==> config.mk <==
export PLATFORM = ihp-sg13g2
export DESIGN_NAME = conv3x3_filter
export DESIGN_NICKNAME = d
export VERILOG_FILES = /design/src/rtl/conv3x3_filter.sv
export SDC_FILE = /design/constraint.sdc
export NUM_CORES = 2
export LEC_CHECK = 0
export ABC_AREA = 1
export BUFFER_PORTS_ARGS = -buffer_cell sg13g2_buf_2
export CORE_MARGIN = 22
export CORE_UTILIZATION = 38
export CTS_CLUSTER_DIAMETER = 30
export DETAILED_ROUTE_END_ITERATION = 12
export HOLD_SLACK_MARGIN = 0.02
export PLACE_DENSITY = 0.56
export SETUP_SLACK_MARGIN = 0.3
export SKIP_LAST_GASP = 1
export SYNTH_ARGS = -nofsm -noshare
export SYNTH_HDL_FRONTEND = slang
export SYNTH_SLANG_ARGS = --single-unit
==> constraint.sdc <==
create_clock -name clk -period 6.2 [get_ports clk]
set_input_delay 0.93 -clock clk [delete_from_list [all_inputs] [get_ports clk]]
set_output_delay 0.93 -clock clk [all_outputs]
set_load 0.03 [all_outputs]
==> src/rtl/conv3x3_filter.sv <==
// 3x3 convolution stage: signed programmable kernel, shift-normalise, saturate to 8 bits, frame counter.
// Optional build macro CONV3X3_ABS_EN: output the magnitude of negative results instead of clamping to 0.
module conv3x3_filter #(
  parameter int IMG_W  = 256,
  parameter int IMG_H  = 32,
  parameter int COEF_W = 8,
  parameter int SHIFT  = 4
) (
  input  logic              clk,
  input  logic              rst,
  input  logic              in_valid,
  input  logic [7:0]        p1,
  input  logic [7:0]        p2,
  input  logic [7:0]        p3,
  input  logic [7:0]        p4,
  input  logic [7:0]        p5,
  input  logic [7:0]        p6,
  input  logic [7:0]        p7,
  input  logic [7:0]        p8,
  input  logic [7:0]        p9,
  input  logic              coef_wr,
  input  logic [3:0]        coef_addr,
  input  logic [COEF_W-1:0] coef_data,
  output logic [7:0]        pixel_out,
  output logic              wr,
  output logic              frame_done,
  output logic              busy,
  output logic              coef_err
);

  localparam int PW   = 9 + COEF_W;
  localparam int SW   = PW + 4;
  localparam int NPIX = IMG_W * IMG_H;
  localparam int CW   = (NPIX > 1) ? $clog2(NPIX) : 1;
  localparam logic [CW-1:0]              LAST    = CW'(NPIX - 1);
  localparam logic signed [COEF_W-1:0]   K_ID    = COEF_W'(1 << SHIFT);
  localparam logic signed [SW-1:0]       SAT_MAX = SW'(32'sd255);

  logic [7:0]               pix_s [9];
  logic signed [COEF_W-1:0] k_q [9];
  logic signed [PW-1:0]     prod_q [9];
  logic signed [SW-1:0]     row_q [3];
  logic                     v1_q, v2_q;
  logic [CW-1:0]            cnt_q, cnt_d;
  logic [7:0]               pix_q, pix_d;
  logic                     wr_q, fd_q, fd_d, busy_q, busy_d, err_q, err_d;
  logic                     coef_ok_s;
  logic signed [SW-1:0]     total_s, sh_s, mag_s;
  logic [7:0]               sat_s;

  assign pix_s[0] = p1;
  assign pix_s[1] = p2;
  assign pix_s[2] = p3;
  assign pix_s[3] = p4;
  assign pix_s[4] = p5;
  assign pix_s[5] = p6;
  assign pix_s[6] = p7;
  assign pix_s[7] = p8;
  assign pix_s[8] = p9;

  // Kernel may only change with the pipeline empty, so a frame never mixes kernels.
  always_ff @(posedge clk or posedge rst) begin
    if (rst) begin
      for (int i = 0; i < 9; i++) k_q[i] <= (i == 4) ? K_ID : '0;
    end else begin
      for (int i = 0; i < 9; i++) begin
        if (coef_ok_s && (coef_addr == 4'(i))) k_q[i] <= coef_data;
      end
    end
  end

  // S1 products and S2 row sums; the data path is reset so wr cleanly drops mid-stream.
  always_ff @(posedge clk or posedge rst) begin
    if (rst) begin
      for (int i = 0; i < 9; i++) prod_q[i] <= '0;
      for (int r = 0; r < 3; r++) row_q[r] <= '0;
      v1_q <= 1'b0;
      v2_q <= 1'b0;
    end else begin
      for (int i = 0; i < 9; i++) prod_q[i] <= PW'($signed({1'b0, pix_s[i]})) * PW'(k_q[i]);
      for (int r = 0; r < 3; r++) begin
        row_q[r] <= SW'(prod_q[3*r]) + SW'(prod_q[3*r+1]) + SW'(prod_q[3*r+2]);
      end
      v1_q <= in_valid;
      v2_q <= v1_q;
    end
  end

  // S3 arithmetic: total, arithmetic shift, optional magnitude, saturation.
  always_comb begin
    total_s = row_q[0] + row_q[1] + row_q[2];
    sh_s    = total_s >>> SHIFT;
    mag_s   = sh_s;
`ifdef CONV3X3_ABS_EN
    if (sh_s[SW-1]) mag_s = -sh_s;
    else            mag_s = sh_s;
`endif
    if (mag_s[SW-1])           sat_s = 8'd0;
    else if (mag_s > SAT_MAX)  sat_s = 8'hFF;
    else                       sat_s = mag_s[7:0];
  end

  // Next-state for outputs, frame counter and coefficient write arbitration.
  always_comb begin
    cnt_d = cnt_q;
    fd_d  = 1'b0;
    if (v2_q) begin
      if (cnt_q == LAST) begin
        cnt_d = '0;
        fd_d  = 1'b1;
      end else begin
        cnt_d = cnt_q + CW'(1);
        fd_d  = 1'b0;
      end
    end else begin
      cnt_d = cnt_q;
    end
    pix_d     = v2_q ? sat_s : 8'd0;
    busy_d    = (cnt_d != '0) | in_valid | v1_q | v2_q;
    coef_ok_s = coef_wr & ~busy_q & ~in_valid & (coef_addr < 4'd9);
    err_d     = coef_wr & (busy_q | in_valid);
  end

  // Output and counter registers.
  always_ff @(posedge clk or posedge rst) begin
    if (rst) begin
      cnt_q  <= '0;
      pix_q  <= 8'd0;
      wr_q   <= 1'b0;
      fd_q   <= 1'b0;
      busy_q <= 1'b0;
      err_q  <= 1'b0;
    end else begin
      cnt_q  <= cnt_d;
      pix_q  <= pix_d;
      wr_q   <= v2_q;
      fd_q   <= fd_d;
      busy_q <= busy_d;
      err_q  <= err_d;
    end
  end

  assign pixel_out  = pix_q;
  assign wr         = wr_q;
  assign frame_done = fd_q;
  assign busy       = busy_q;
  assign coef_err   = err_q;

endmodule

==> out/results.ini <==
[sta]
setup_violations = 0
clock.fmax_mhz = 317
final.setup.worst_slack_ps = 3050
hold_ws_ps = 224
finalCritPeriodShare_pct = 50.9
slew_headroom_pct = 75.8
period_needed_ps = 3150
worst_pin_slew_ps = 608
drv_slew = 0
rsz0062_at_grt = no
fin_skew_ps = 11.0
drv_fanout = 1
hold_viol_final = 0
setup_tns_ps = 0

[setup_path]
cp_max_fo = 8
critPathArrivalTime_ps = 3370
worstReg2RegStart = k_q[27]
end_kind = register
rrSetupSlack_ps = 3420
worstPathRequired_ps = 6410
path_class = input port to register
rr_endpoint = prod_q[64]
start_kind = input port
rr_worst_depth = 20

[layout]
final_cells = 5212
utilization_pct = 41.7
nets = 5228
stdcell_area_sq_um = 64700
drive_above_1_share_pct = 6.10
area_growth_syn_to_layout_pct = 9.03

[clock_tree]
cts.sinks = 300
postCtsSetupRepairBufs = 0
cts_root_buf = buf_16
h-tree-depth = 4
cts_hold_buf = 0
numCtsBuffers = 100
clk_latency_ps = 340
path_clk_slew_ps = 20
cts_resized = 0
clockBufferDepth = 3
cts_tree = done

[power]
swShare_pct = 19.8
p_clk_share_pct = 51.2
powerDensity_nw_per_um2 = 117
ir_drop_uv = 12900
comb_power_share_pct = 10.7
p_switching_mw = 1.50
p_seq_share_pct = 38.1
intPower_mw = 6.06
power_mw = 7.56
p_leak_nw = 5960

[hold_path]
hold-path-endpoint = v2_q
holdCritPathClass = register to register
hold_path_depth = 0
min-delay-start = v1_q

[detailed_routing]
post_drt_wl_per_cell_um = 21.1
drc = 0
ant_nets = 0
viasPerCell = 5.43
first_pass_iters = 5
vias = 28304
wl_metal3_um = 50200
postRouteWirelength_um = 110000
dr.first_iter.drc_count = 918
route.metal4.wl_um = 2140
metal2_length_um = 57800

[global_route]
grt_pass1_wl_um = 173000
gr-total-overflow = 0
grt_pass1_vias = 28384
antenna_found_initial = 1
grt_max_degree = 17
grt_usage_pct = 7.45

[synth]
yosys.cell_types.count = 32
ys_warn_count = 1
synth_comb_area_leader = simple AND/OR/NAND/NOR gates
syn_area_sq_um = 59300
syn_area_per_cell_sq_um = 12.0
ys_seq_area_share_pct = 24.8
synth_seq_cells = 300
synth_compound_area_share_pct = 9.13
synthSimpleGateAreaFrac_pct = 30.3
synth.top_cell.area_share_pct = 24.8
muxShareOfSynthArea_pct = 0
synth-xor-area-share_pct = 26.2
synth_top_area_cell = dfrbpq_1
syn_nets = 5046
synth_area_leaders = dfrbpq_1 (25%), xnor2_1 (17%), nand2_1 (15%)
syn_inst = 4958

[floorplanning]
coreArea_sq_um = 155000
nWellTaps = 0
start_util_pct = 38.2
rows = 104
die_width_um = 439
die_h_um = 439
ioPinCount = 100
dieArea_sq_um = 193000

[placed_design]
dp_hpwl_um = 91600
dp_slack_ps = 2720
place.port_buffers = 99
gp_congestion = 0.474
dp_cells = 5038
placed_cell_area_sq_um = 58700

[flow_run]
maxCapViolCount = 0

[status]
status = finished with violations
failed_checks = fanout limit

==> cell type report <==
| cell class | instances | area [sq um] |
|---|---|---|
| Clock buffer | 131 | 5620 |
| Inverter | 533 | 2950 |
| Sequential cell | 300 | 14700 |
| Fill cell | 9914 | 90500 |
| Antenna cell | 1 | 5.44 |
| Timing Repair Buffer | 276 | 2180 |
| Clock inverter | 42 | 294 |
| Multi-Input combinational cell | 3929 | 38900 |
==> how the worst max path moves through the flow <==
stage | startpoint | slack [ps] | cells past startpoint | end
2_1_floorplan | rst | 2510 | 1 | busy
3_3_place_gp | p6[4] | 2760 | 19 | prod_q[64]
3_5_place_dp | p3[1] | 2720 | 23 | prod_q[116]
4_1_cts | p3[1] | 3110 | 23 | prod_q[116]
5_1_grt | p6[1] | 2790 | 20 | prod_q[65]
6_report | p3[1] | 3050 | 23 | prod_q[116]
==> sequential cells by signal, summed over array words and instances, names as in the netlist, 8 cells and up <==
signal,count
pixel_out,8
k_q,72
cnt_q,13
row_q,57
prod_q,144
==> logic make-up after synthesis <==
logic type	Yosys count
AND/OR/NAND/NOR	2284
XOR/XNOR	1070
buffers and inverters	729
AO/OA/AOI/OAI	575
flip-flops	300
==> synthesized netlist by cell type <==
cell type  count
nand2_1     1196
xnor2_1      711
inv_1        518
nor2_1       406
xor2_1       359
dfrbpq_1     300
a21oi_1      280
o21ai_1      222
nor2b_1      218
nand2b_1     163
nand3_1      102
buf_2         56
and2_1        50
buf_1         47
buf_4         47
nor3_1        47
a22oi_1       40
buf_8         40
nand2_2       38
or2_1         33
a21o_1        29
inv_2         10
nand4_1       10
nand3b_1       7
buf_16         6
nor2_2         6
inv_4          5
nor4_1         5
a221oi_1       3
nand2b_2       2
a21oi_2        1
nor2b_2        1
==> power groups by stage <==
| stage | Combinational [mW] | Clock, mW | Sequential [mW] |
|---|---|---|---|
| 2_1_floorplan | 0.646 | 0 | 2.91 |
| 3_3_place_gp | 0.803 | 0 | 2.90 |
| 3_5_place_dp | 0.810 | 0 | 2.90 |
| 4_1_cts | 0.815 | 3.89 | 2.89 |
| 5_1_grt | 0.905 | 3.99 | 2.89 |
| 6_report | 0.809 | 3.87 | 2.88 |
==> placed cells by master, fill, tap and decap left out <==
cell type | Yosys | layout
inv_4 | 5 | 11
buf_16 | 6 | 116
nor4_1 | 5 | 5
a21o_1 | 29 | 29
o21ai_1 | 222 | 222
inv_1 | 518 | 535
nor2_1 | 406 | 406
or2_1 | 33 | 33
nand3b_1 | 7 | 7
antennanp | 0 | 1
dfrbpq_1 | 300 | 300
and2_1 | 50 | 50
buf_2 | 56 | 99
a21oi_2 | 1 | 1
buf_1 | 47 | 177
nor2b_2 | 1 | 1
nor2b_1 | 218 | 218
a21oi_1 | 280 | 280
buf_8 | 40 | 15
nor2_2 | 6 | 6
nor3_1 | 47 | 47
xnor2_1 | 711 | 711
xor2_1 | 359 | 359
nand2b_2 | 2 | 2
nand2_1 | 1196 | 1196
nand3_1 | 102 | 102
inv_2 | 10 | 29
a22oi_1 | 40 | 40
nand2b_1 | 163 | 163
a221oi_1 | 3 | 3
nand2_2 | 38 | 38
nand4_1 | 10 | 10
==> metal layers <==
metal	part of all wire, %	vias to the layer above	track usage (%)
Metal2	52	12221	17.6
Metal4	1.9	0	0.0306
Metal1	-	15802	-
Metal5	0	-	0
Metal3	46	281	12.6
==> critical path: stages <==
cell	delay, ps
buf_2	60
buf_1	190
nand2_1	160
xor2_1	150
xor2_1	160
xnor2_1	170
a21oi_1	140
xnor2_1	130
nand2_1	70
nand2_1	70
xor2_1	140
xor2_1	180
xor2_1	200
nand3_1	120
nand2_2	60
nand2_1	50
nand2_1	50
nand3_1	100
nand2_2	60
nand2_2	50
nand2_1	40
nand2_1	50
nand2_1	30
(Power assumes the default switching activity.)
